`src/rtl/ehgu_hamming_scrub_ctrl.sv`:
```
// Background scrubber for a SECDED Hamming word memory: sweeps every address over a
// shared req/gnt port, writes back single-bit corrections and logs double-bit errors.
module ehgu_hamming_scrub_ctrl #(
  parameter int N     = 7,
  parameter int K     = 4,
  parameter int DEPTH = 16,
  parameter int CW    = 8
) (
  input  logic                     clk,
  input  logic                     rst_n,
  input  logic                     start,
  input  logic                     abort,
  output logic                     mem_req,
  output logic                     mem_we,
  output logic [$clog2(DEPTH)-1:0] mem_addr,
  output logic [N:0]               mem_wdata,
  input  logic                     mem_gnt,
  input  logic                     mem_rvalid,
  input  logic [N:0]               mem_rdata,
  output logic                     busy,
  output logic                     done,
  output logic [CW-1:0]            corr_cnt,
  output logic [CW-1:0]            uncorr_cnt,
  output logic                     err_valid,
  output logic [$clog2(DEPTH)-1:0] err_addr,
  output logic [2:0]               state_dbg
);
  localparam int AW = $clog2(DEPTH);
  localparam int PW = N - K;

  // Handshake: a request (read or write) is accepted on the cycle mem_req and
  // mem_gnt are both high; until then mem_addr/mem_we/mem_wdata hold steady.
  // Read data is taken on any cycle mem_rvalid is high while waiting for it.
  typedef enum logic [2:0] {IDLE, RD_REQ, RD_WAIT, CHECK, WR_REQ, NEXT, DONE} state_t;

  state_t        state, state_nxt;
  logic [AW-1:0] addr;
  logic [N:0]    rd_word, fix_word, corr_word;
  logic [PW-1:0] syn;
  logic          par, single_err, double_err;
  logic          abort_pend, abort_any, last_addr;
  int            syn_val, flip_idx;

  assign abort_any = abort | abort_pend;
  assign last_addr = (addr == AW'(DEPTH - 1));

  // Syndrome bit j covers every Hamming position (i+1) that has bit j set.
  always_comb begin
    syn = '0;
    for (int i = 0; i < N; i++)
      for (int j = 0; j < PW; j++)
        if ((((i + 1) >> j) & 1) == 1) syn[j] = syn[j] ^ rd_word[i];
    par        = ^rd_word;
    syn_val    = {{(32 - PW){1'b0}}, syn};
    flip_idx   = (syn_val == 0) ? N : syn_val - 1;
    for (int i = 0; i <= N; i++) fix_word[i] = rd_word[i] ^ (i == flip_idx);
    single_err = par && (syn_val <= N);
    double_err = (!par && (syn_val != 0)) || (par && (syn_val > N));
  end

  always_ff @(posedge clk) begin
    if (!rst_n) state <= IDLE;
    else        state <= state_nxt;
  end

  always_comb begin
    state_nxt = state;
    case (state)
      IDLE:    if (start) state_nxt = RD_REQ;
      RD_REQ:  if (mem_gnt) state_nxt = RD_WAIT;
               else if (abort_any) state_nxt = DONE;
      RD_WAIT: if (mem_rvalid) state_nxt = CHECK;
      CHECK:   if (abort_any) state_nxt = DONE;
               else if (single_err) state_nxt = WR_REQ;
               else state_nxt = NEXT;
      WR_REQ:  if (mem_gnt) state_nxt = NEXT;
      NEXT:    state_nxt = (last_addr || abort_any) ? DONE : RD_REQ;
      DONE:    state_nxt = IDLE;
      default: state_nxt = IDLE;
    endcase
  end

  always_comb begin
    mem_req   = (state == RD_REQ) || (state == WR_REQ);
    mem_we    = (state == WR_REQ);
    mem_addr  = addr;
    mem_wdata = corr_word;
    busy      = (state != IDLE);
    done      = (state == DONE);
    state_dbg = state;
  end

  // Errors are still counted in CHECK when an abort suppresses the write-back.
  always_ff @(posedge clk) begin
    if (!rst_n) begin
      addr       <= '0;
      rd_word    <= '0;
      corr_word  <= '0;
      corr_cnt   <= '0;
      uncorr_cnt <= '0;
      err_valid  <= 1'b0;
      err_addr   <= '0;
      abort_pend <= 1'b0;
    end else begin
      err_valid <= 1'b0;
      if (state == IDLE) abort_pend <= 1'b0;
      else if (abort)    abort_pend <= 1'b1;
      case (state)
        IDLE: if (start) begin
          addr       <= '0;
          corr_cnt   <= '0;
          uncorr_cnt <= '0;
        end
        RD_WAIT: if (mem_rvalid) rd_word <= mem_rdata;
        CHECK: begin
          if (single_err) begin
            corr_word <= fix_word;
            if (corr_cnt != '1) corr_cnt <= corr_cnt + 1'b1;
          end
          if (double_err) begin
            err_valid <= 1'b1;
            err_addr  <= addr;
            if (uncorr_cnt != '1) uncorr_cnt <= uncorr_cnt + 1'b1;
          end
        end
        NEXT: if (!last_addr && !abort_any) addr <= addr + 1'b1;
        default: ;
      endcase
    end
  end
endmodule

```
`config.mk`:
```
export PLATFORM = ihp-sg13g2
export DESIGN_NAME = ehgu_hamming_scrub_ctrl
export DESIGN_NICKNAME = d
export VERILOG_FILES = /design/src/rtl/ehgu_hamming_scrub_ctrl.sv
export SDC_FILE = /design/constraint.sdc
export NUM_CORES = 1
export LEC_CHECK = 0
export BUFFER_PORTS_ARGS = -buffer_cell sg13g2_buf_2
export CORE_MARGIN = 25
export CORE_UTILIZATION = 48
export DETAILED_ROUTE_END_ITERATION = 8
export GPL_TIMING_DRIVEN = 0
export PLACE_DENSITY_LB_ADDON = 0.25
export SLEW_MARGIN = 40
export SYNTH_ARGS = -nofsm -noshare
export SYNTH_HDL_FRONTEND = slang
export SYNTH_SLANG_ARGS = --single-unit
```
`constraint.sdc`:
```
create_clock -name clk -period 1.39 [get_ports clk]
set_input_delay 0.0695 -clock clk [delete_from_list [all_inputs] [get_ports clk]]
set_output_delay 0.0695 -clock clk [all_outputs]
set_load 0.03 [all_outputs]
```
Word-level counts from Yosys, hierarchy flattened
Cells that the tools add are included.
{"block": "word_totals", "reg_bits": 45, "out_inout_bits": 40}
{"block": "op_classes", "n_addsub": 4, "eq_ne": 25, "n_mux": 21, "n_bitwise": 19, "n_reduce_logical": 24}
{"operator": "$eq 4x32->1 const A", "count": 4}
{"operator": "$eq 3x32->1 const A", "count": 2}
{"operator": "$mux 8", "count": 5}
{"operator": "$eq 2x32->1 const A", "count": 1}
{"operator": "$logic_not 32->1", "count": 1}
{"operator": "$mux 32", "count": 1}
{"operator": "$pmux 8 s2", "count": 2}
{"operator": "$mux 3", "count": 6}
{"operator": "$pmux 3 s6", "count": 1}
{"operator": "$xor 1x1->1", "count": 17}
{"operator": "$add 8x1->8 const B", "count": 2}
{"operator": "$ne 8x8->1 const B", "count": 2}
{"operator": "$ne 2x2->1 const B", "count": 7}
{"operator": "$reduce_and 4->1", "count": 3}
{"operator": "$eq 3x3->1 const B", "count": 3}
{"operator": "$mux 4", "count": 2}
{"operator": "$pmux 4 s2", "count": 1}
{"operator": "$reduce_and 2->1", "count": 4}
{"operator": "$reduce_xor 8->1", "count": 1}
{"operator": "$eq 3x2->1 const B", "count": 2}
{"operator": "$logic_not 3->1", "count": 2}
{"operator": "$reduce_bool 3->1", "count": 2}
{"operator": "$add 4x1->4 const B", "count": 1}
{"operator": "$eq 4x4->1 const B", "count": 1}
{"operator": "14 further kinds", "count": 20}

Logic depth before layout (Yosys ltp)
Gate-level depths: netlist of run 1.
{"block": "depth", "word_depth": 7, "depth_mapped": 8, "mapped_depth_nobuf": 6}

Worst setup path before layout of run 1
No wires, ideal clock.
{"block": "synth_timing", "path_type": "register -> register", "startpoint": "register rd_word[4]", "endpoint": "register uncorr_cnt[2]", "setup_time_ns": 0.118, "t_arrival_ns": 1.372, "required_time_ns": 1.272, "setup_slack_ns": -0.100, "path_stages_with_launch": 7, "n_path_buf": 0, "synth_period_minus_slack_ns": 1.490, "path_cell_list": "dfrbpq_1 -> xnor2_1 -> xnor2_1 -> nand4_1 -> a22oi_1 -> nand4_1 -> mux2_1"}
{"block": "synth_via", "elab_chain_cells": 7, "elab_cells_between_ends": 11}
{"element": "start, declared", "line_no": "38", "rtl": "logic [N:0] rd_word, fix_word, corr_word;"}
{"element": "start signal, assigned", "line_no": "114", "rtl": "RD_WAIT: if (mem_rvalid) rd_word <= mem_rdata;"}
{"element": "$xor 1x1->1 (3 in a row)", "line_no": "52", "rtl": "if ((((i + 1) >> j) & 1) == 1) syn[j] = syn[j] ^ rd_word[i];"}
{"element": "$reduce_bool 3->1", "line_no": "58", "rtl": "double_err = (!par && (syn_val != 0)) || (par && (syn_val > N));"}
{"element": "$logic_and 1x1->1 *", "line_no": "58"}
{"element": "$ne 2x2->1 (no line) *"}
{"element": "$reduce_and 4->1 (no line) *"}
{"element": "end signal, assigned", "line_no": "123", "rtl": "if (uncorr_cnt != '1) uncorr_cnt <= uncorr_cnt + 1'b1;"}
{"element": "end, declared", "line_no": "23", "rtl": "output logic [CW-1:0] uncorr_cnt,"}
Mark *: on every way between the ends. The rest lies on a longest branch, timed or not.
A chain may end at the register's enable or synchronous reset.

Worst setup path in the final report of run 1
{"block": "layout_timing", "startpoint": "register rd_word[6]", "endpoint": "register uncorr_cnt[2]"}
{"block": "layout_via", "elab_chain_cells": 5, "elab_cells_between_ends": 9}
{"element": "$reduce_xor 8->1 or $xor 1x1->1 (tied branches)", "line_no": "53, 52"}
{"element": "$logic_not 1->1 or $reduce_bool 3->1 (tied branches)", "line_no": "58"}
{"element": "$logic_and 1x1->1 *", "line_no": "58"}
{"element": "$ne 2x2->1 (no line) *"}
{"element": "$reduce_and 4->1 (no line) *"}
Marks and branches as above.

==> impl_metrics.ini, run 1 <==
[critical_path]
worstPathArrival_ps = 1530
critical_path_peak_fanout = 4
critPathCaptureType = register
worst_ep_required_time_ps = 1500
timing.critical_path.cells = xnor2_1 -> xnor2_1 -> buf_2 -> nand4_1 -> buf_2 -> a22oi_1 -> nand4_1 -> mux2_1
worstSetupStartpointType = register
critical_path.max_stage_delay_ps = 220
setup.worst_path.class = register to register
crit_slowest_cell = dfrbpq_2

[layout]
layout_commonest_cell = buf_2
final.fill_count = 445
mostFrequentLayoutCells = buf_2 (65), buf_1 (51), tiehi (45), dfrbpq_1 (39), nor2_1 (28)
post-route-util = 0.697
final_area_um2 = 6450
layout.nets = 489
synthToLayoutAreaGrowth_pct = 38.3
final_layout_size_suffix_gt1_frac = 0.238
diodes = 0

[synthesis]
distinct_cells_synth = 30
post_synth_instance_area_um2 = 4670
yosys.area.top_type = dfrbpq_1
netlist.area_leader.share = 0.472
yosys-top-cells-area = dfrbpq_1 (47%), xnor2_1 (6.8%), a21oi_1 (6.2%)
syn_inst = 304
ys.warnings.count = 1
synth_register_bits = 45
yosysSeqAreaShare = 0.472
synthFlopType = dfrbpq_1
post_synth.cell_area_avg_um2 = 15.4

[cts]
cts_root_buffer = buf_4
max_root_sink_buffers = 2
tritoncts_clock_tree = done
tritoncts_num_sinks = 45
clock_network_latency_to_the_later_pin_of_the_worst_skew_pair_ps = 230
htree_num_levels = 3
path_clk_slew_ps = 50
cts_inserted_buffers = 9

[timing]
timing.clock.skew_ps = 8.15
actual_slew_at_the_worst_max_slew_pin_ps = 261
final-setup-viol-count = 1
timing.final.crit_share = 1.02
max_slew_headroom_at_the_worst_pin = 0.896
final.setup.worst_slack_ps = -33.6
final_max_slew_viol_count = 0
grt_setup_unrepaired = true
hold_viol_final = 0
fanout_violations = 0
fmax_mhz = 702
min_period_ps = 1420

[global_route]
global_route.overflow_total = 0
grt_pass1_wl_mm = 16.1
first_global_vias = 2551
groute.usage.overall = 0.0649
grt_start_max_net_pins = 9
grt_antenna_before_repair = 0

[route]
wire_per_inst_um = 22.4
detailroute.wirelength.metal4_um = 455
detail_route.wirelength_mm = 10.8
drt_first_iter_violations = 303
top_layer = Metal4
metal2_wl_mm = 5.71
route.metal3.wl_mm = 4.60
vias_post_dr = 2659
drt-pass1-iter-count = 4
via_per_inst = 5.54
postRouteAntennaNets = 0
drt_drc_violations_left = 0

[floorplan]
initial_core_util = 0.504
core_area_um2 = 9250
tapcell.inserted = 0
fp.dieArea_um2 = 22100
count_of_boundary_i_o_pins = 54
dieHeight_um = 149
chipWidth_um = 149
row_count = 25

[hold_path]
worst_hold_path_type = primary input to register

[pwr]
power.leakage_nw = 211
power-per-cell-area_nw_per_um2 = 552
vdd.ir_drop.worst_mv = 5.29
total_power_mw = 3.56

[run]
cap_viol_max_count = 0

[placed_design]
portBuffers = 53
place.detailed.hpwl_mm = 7.85
pre_cts_ws_ps = -595
gp_congestion = 0.499
dpl-instance-area_um2 = 5590

[status]
violated_checks = setup timing
status = finished with violations
-- metal layers --
layer	up-vias	GRT usage
Metal1	1392	-
Metal5	-	0
Metal4	0	0
Metal2	1180	0.166
Metal3	87	0.101
-- power breakdown --
part | internal (mW) | switching [mW]
sequential | 1.85 | 0.0390
combinational | 0.441 | 0.656
clock | 0.277 | 0.297
total | 2.57 | 0.992
-- worst max-delay path, delay by kind of cell, from the launching register on --
family	cells	cell delay, ps
XOR/XNOR	2	300
AND/OR/NAND/NOR	2	240
buffers and inverters	2	240
flip-flops	1	220
AO/OA/AOI/OAI	1	160
multiplexers	1	160
-- cell usage after synthesis (3+ instances only) --
cell      count
a21o_1        4
a21oi_1      32
a221oi_1      3
a22oi_1       6
and2_1        4
and3_1        3
and4_1        3
buf_1        10
dfrbpq_1     45
inv_1        15
nand2_1      29
nand2b_1     16
nand3_1      11
nand4_1       9
nor2_1       28
nor3_1       14
nor4_1        5
o21ai_1      24
or2_1         4
xnor2_1      22
xor2_1        5
-- flip-flops by register name, summed over array words and instances (netlist names) --
name        cells
corr_cnt        8
mem_wdata       8
rd_word         8
uncorr_cnt      8
err_addr        4
mem_addr        4
state_dbg       3
abort_pend      1
err_valid       1
-- cell families after synthesis --
kind of cell    count (synthesis)  synth area share
compound gates                 70             0.146
xor+xnor                       27            0.0840
buf+inv                        26            0.0350
flops                          45             0.472
mux                             2           0.00778
other cells                     1           0.00156
simple gates                  133             0.253
-- area by class of cell --
| class | instances | area, µm² | area share |
|---|---|---|---|
| multi-input combinational | 232 | 2420 | 0.376 |
| sequential | 45 | 2220 | 0.343 |
| timing repair buffer | 118 | 1160 | 0.180 |
| tie | 45 | 327 | 0.0506 |
| clock buffer | 13 | 160 | 0.0247 |
| inverter | 15 | 83.5 | 0.0129 |
| buffer | 9 | 65.3 | 0.0101 |
| clock inverter | 3 | 16.3 | 0.00253 |
-- worst paths after layout --
| check | from | end | slack [ps] | cells after the start |
|---|---|---|---|---|
| setup / recovery | rd_word[6]$_SDFFE_PN0P_ | uncorr_cnt[2]$_SDFFE_PN0P_ | -30 | 8 |
| hold / removal | mem_rdata[3] | rd_word[3]$_SDFFE_PN0P_ | 20 | 3 |
| setup reg to reg | rd_word[6]$_SDFFE_PN0P_ | uncorr_cnt[2]$_SDFFE_PN0P_ | -30 | 8 |
| hold reg to reg | err_addr[3]$_SDFFE_PN0P_ | err_addr[3]$_SDFFE_PN0P_ | 310 | 2 |
-- through the flow --
| step | hold WS [ps] | TNS (ps) | cells |
|---|---|---|---|
| 2_1_floorplan | 175 | -232 | 348 |
| 3_3_place_gp | 241 | -7970 | 401 |
| 3_5_place_dp | 245 | -11810 | 414 |
| 4_1_cts | 4.20 | 0 | 451 |
| 5_1_grt | 3.81 | -1150 | 480 |
| 6_report | 18.8 | -33.6 | 480 |
-- timing repair --
| action | 4_1_cts | 5_1_grt |
|---|---|---|
| pin swaps | 9 | 28 |
| hold buffers | 2 | 4 |
| resized for setup | 14 | 39 |
| endpoints found under the setup margin | 39 | 35 |
| setup buffers | 20 | 27 |
| hold endpoints to repair | 2 | 4 |
No activity file was read; power rests on OpenSTA's default activity.
==> inputs of run 2 (changes only) <==
- clock period: 1.39 -> 1.2 ns (I/O delays scaled with it)
==> impl_metrics.ini, run 2 (synthesis gave the netlist of run 1 again) <==
[status]
status = finished with violations
violated_checks = setup timing

[floorplan]
tapcell.inserted = 0
core_area_um2 = 9250
dieHeight_um = 149
count_of_boundary_i_o_pins = 54
fp.dieArea_um2 = 22100
row_count = 25
initial_core_util = 0.504
chipWidth_um = 149

[critical_path]
worst_ep_required_time_ps = 1320
worst-r2r-setup-slack_ps = -230
worstPathArrival_ps = 1550
critical_path.max_stage_delay_ps = 200
setup.worst_path.class = register to register
critPathCaptureType = register
worstSetupStartpointType = register
timing.critical_path.cells = xnor2_1 -> xnor2_1 -> buf_2 -> nand4_1 -> buf_2 -> a22oi_1 -> buf_2 -> a21oi_2 -> mux2_1
crit_slowest_cell = dfrbpq_2
critical_path_peak_fanout = 3
cp_common_cell = buf_2

[timing]
fmax_mhz = 700
final-setup-viol-count = 30
hold_slack_ps = 41.4
hold_viol_final = 0
grt_setup_unrepaired = true
final_max_slew_viol_count = 0
final.setup.worst_slack_ps = -228
timing.clock.skew_ps = 9.45
actual_slew_at_the_worst_max_slew_pin_ps = 264
min_period_ps = 1430
timing.final.crit_share = 1.19
fanout_violations = 0
max_slew_headroom_at_the_worst_pin = 0.895

[layout]
mostFrequentLayoutCells = buf_2 (67), buf_1 (54), tiehi (45), dfrbpq_1 (35), nor2_1 (26)
layoutNonFillerInstCount = 495
synthToLayoutAreaGrowth_pct = 48.1
diodes = 0
final_area_um2 = 6910
area.sequential_um2 = 2220
final_layout_size_suffix_gt1_frac = 0.287
layout.nets = 504
final.fill_count = 397
layout_commonest_cell = buf_2
multi_input_area_um2 = 2500

[cts]
max_root_sink_buffers = 2
tritoncts_num_sinks = 45
cts_root_buffer = buf_4
tritoncts_clock_tree = done
clock_network_latency_to_the_later_pin_of_the_worst_skew_pair_ps = 240
path_clk_slew_ps = 50
htree_num_levels = 3
cts_inserted_buffers = 9

[placed_design]
portBuffers = 53
place.detailed.hpwl_mm = 7.80
place.detailed.instances = 414
gp_congestion = 0.504
dpl-instance-area_um2 = 5660

[pwr]
power-per-cell-area_nw_per_um2 = 627
vdd.ir_drop.worst_mv = 10.2
power.leakage_nw = 199
total_power_mw = 4.33

[route]
detailroute.wirelength.metal4_um = 639
via_per_inst = 5.72
drt_first_iter_violations = 370
metal2_wl_mm = 6.34
vias_post_dr = 2831
postRouteAntennaNets = 0
route.metal3.wl_mm = 4.85
drt_drc_violations_left = 0
detail_route.wirelength_mm = 11.8
drt-pass1-iter-count = 5
wire_per_inst_um = 23.9

[global_route]
grt_pass1_wl_mm = 17.9
global_route.overflow_total = 0
grt_start_max_net_pins = 9
groute.usage.overall = 0.0713
grt_antenna_before_repair = 0
first_global_vias = 2790

[run]
cap_viol_max_count = 0

[hold_path]
worst_hold_path_type = primary input to register
-- run 2: cell types whose count changed in the layout (fill, tap and decap cells not counted), moves of 2 or more --
| cell | change |
|---|---|
| buf_1 | +3 |
| dfrbpq_1 | -4 |
| dlygate4sd3_1 | +2 |
| nor2_2 | +2 |
| a21oi_1 | -9 |
| a21oi_2 | +9 |
| nor3_2 | +2 |
| buf_8 | +4 |
| buf_16 | +5 |
| buf_2 | +2 |
| dfrbpq_2 | +4 |
| nor3_1 | -2 |
| nor2_1 | -2 |
-- run 2: stage by stage --
step                      setup slack [ps]   util  setup TNS [ps]
after floorplan                       -283      -           -5630
after global placement                -549  0.601          -14070
after detailed placement              -891  0.611          -18780
after CTS                             -153  0.710           -2040
after global routing                  -293  0.747           -7450
final                                 -228  0.747           -4710
-- run 2: per-layer routing --
metal | share of wire | global-route usage
Metal2 | 0.53 | 0.186
Metal3 | 0.41 | 0.106
Metal4 | 0.054 | 0.00273
Metal5 | 0.0014 | 0
-- run 2: worst paths after layout --
kind / startpoint / end / cells past startpoint
hold reg to reg: err_addr[2]$_SDFFE_PN0P_ / err_addr[2]$_SDFFE_PN0P_ / 2
hold / removal: rst_n / corr_cnt[1]$_SDFFE_PN0P_ / 3
setup / recovery: rd_word[3]$_SDFFE_PN0P_ / uncorr_cnt[0]$_SDFFE_PN0P_ / 9
setup reg to reg: rd_word[3]$_SDFFE_PN0P_ / uncorr_cnt[0]$_SDFFE_PN0P_ / 9
-- run 2: area by class of cell --
type                    instances  area share
plain buffers                   8      0.0144
clock inverters                 3     0.00236
flip-flops and latches         45       0.322
repair buffers                134       0.218
tie cells                      45      0.0472
multi-input cells             232       0.361
inverters                      15      0.0121
clock buffers                  13      0.0231
-- run 2: critical path: cells and delay by family (launching register included) --
kind	cells	cell delay, ps
buf+inv	3	370
mux	1	130
xor+xnor	2	300
flops	1	200
simple gates	1	90
compound gates	2	220
-- run 2: power breakdown --
group	internal (mW)	total [mW]	switching, mW
Combinational	0.611	1.44	0.827
Clock	0.321	0.691	0.369
Sequential	2.15	2.21	0.0574
-- run 2: repair_timing --
item,CTS,global route
hold buffers,8,0
gates resized for setup,57,26
setup buffers,50,16
pin swaps,37,18
endpoints found under the hold margin,8,0
setup endpoints to repair,41,39
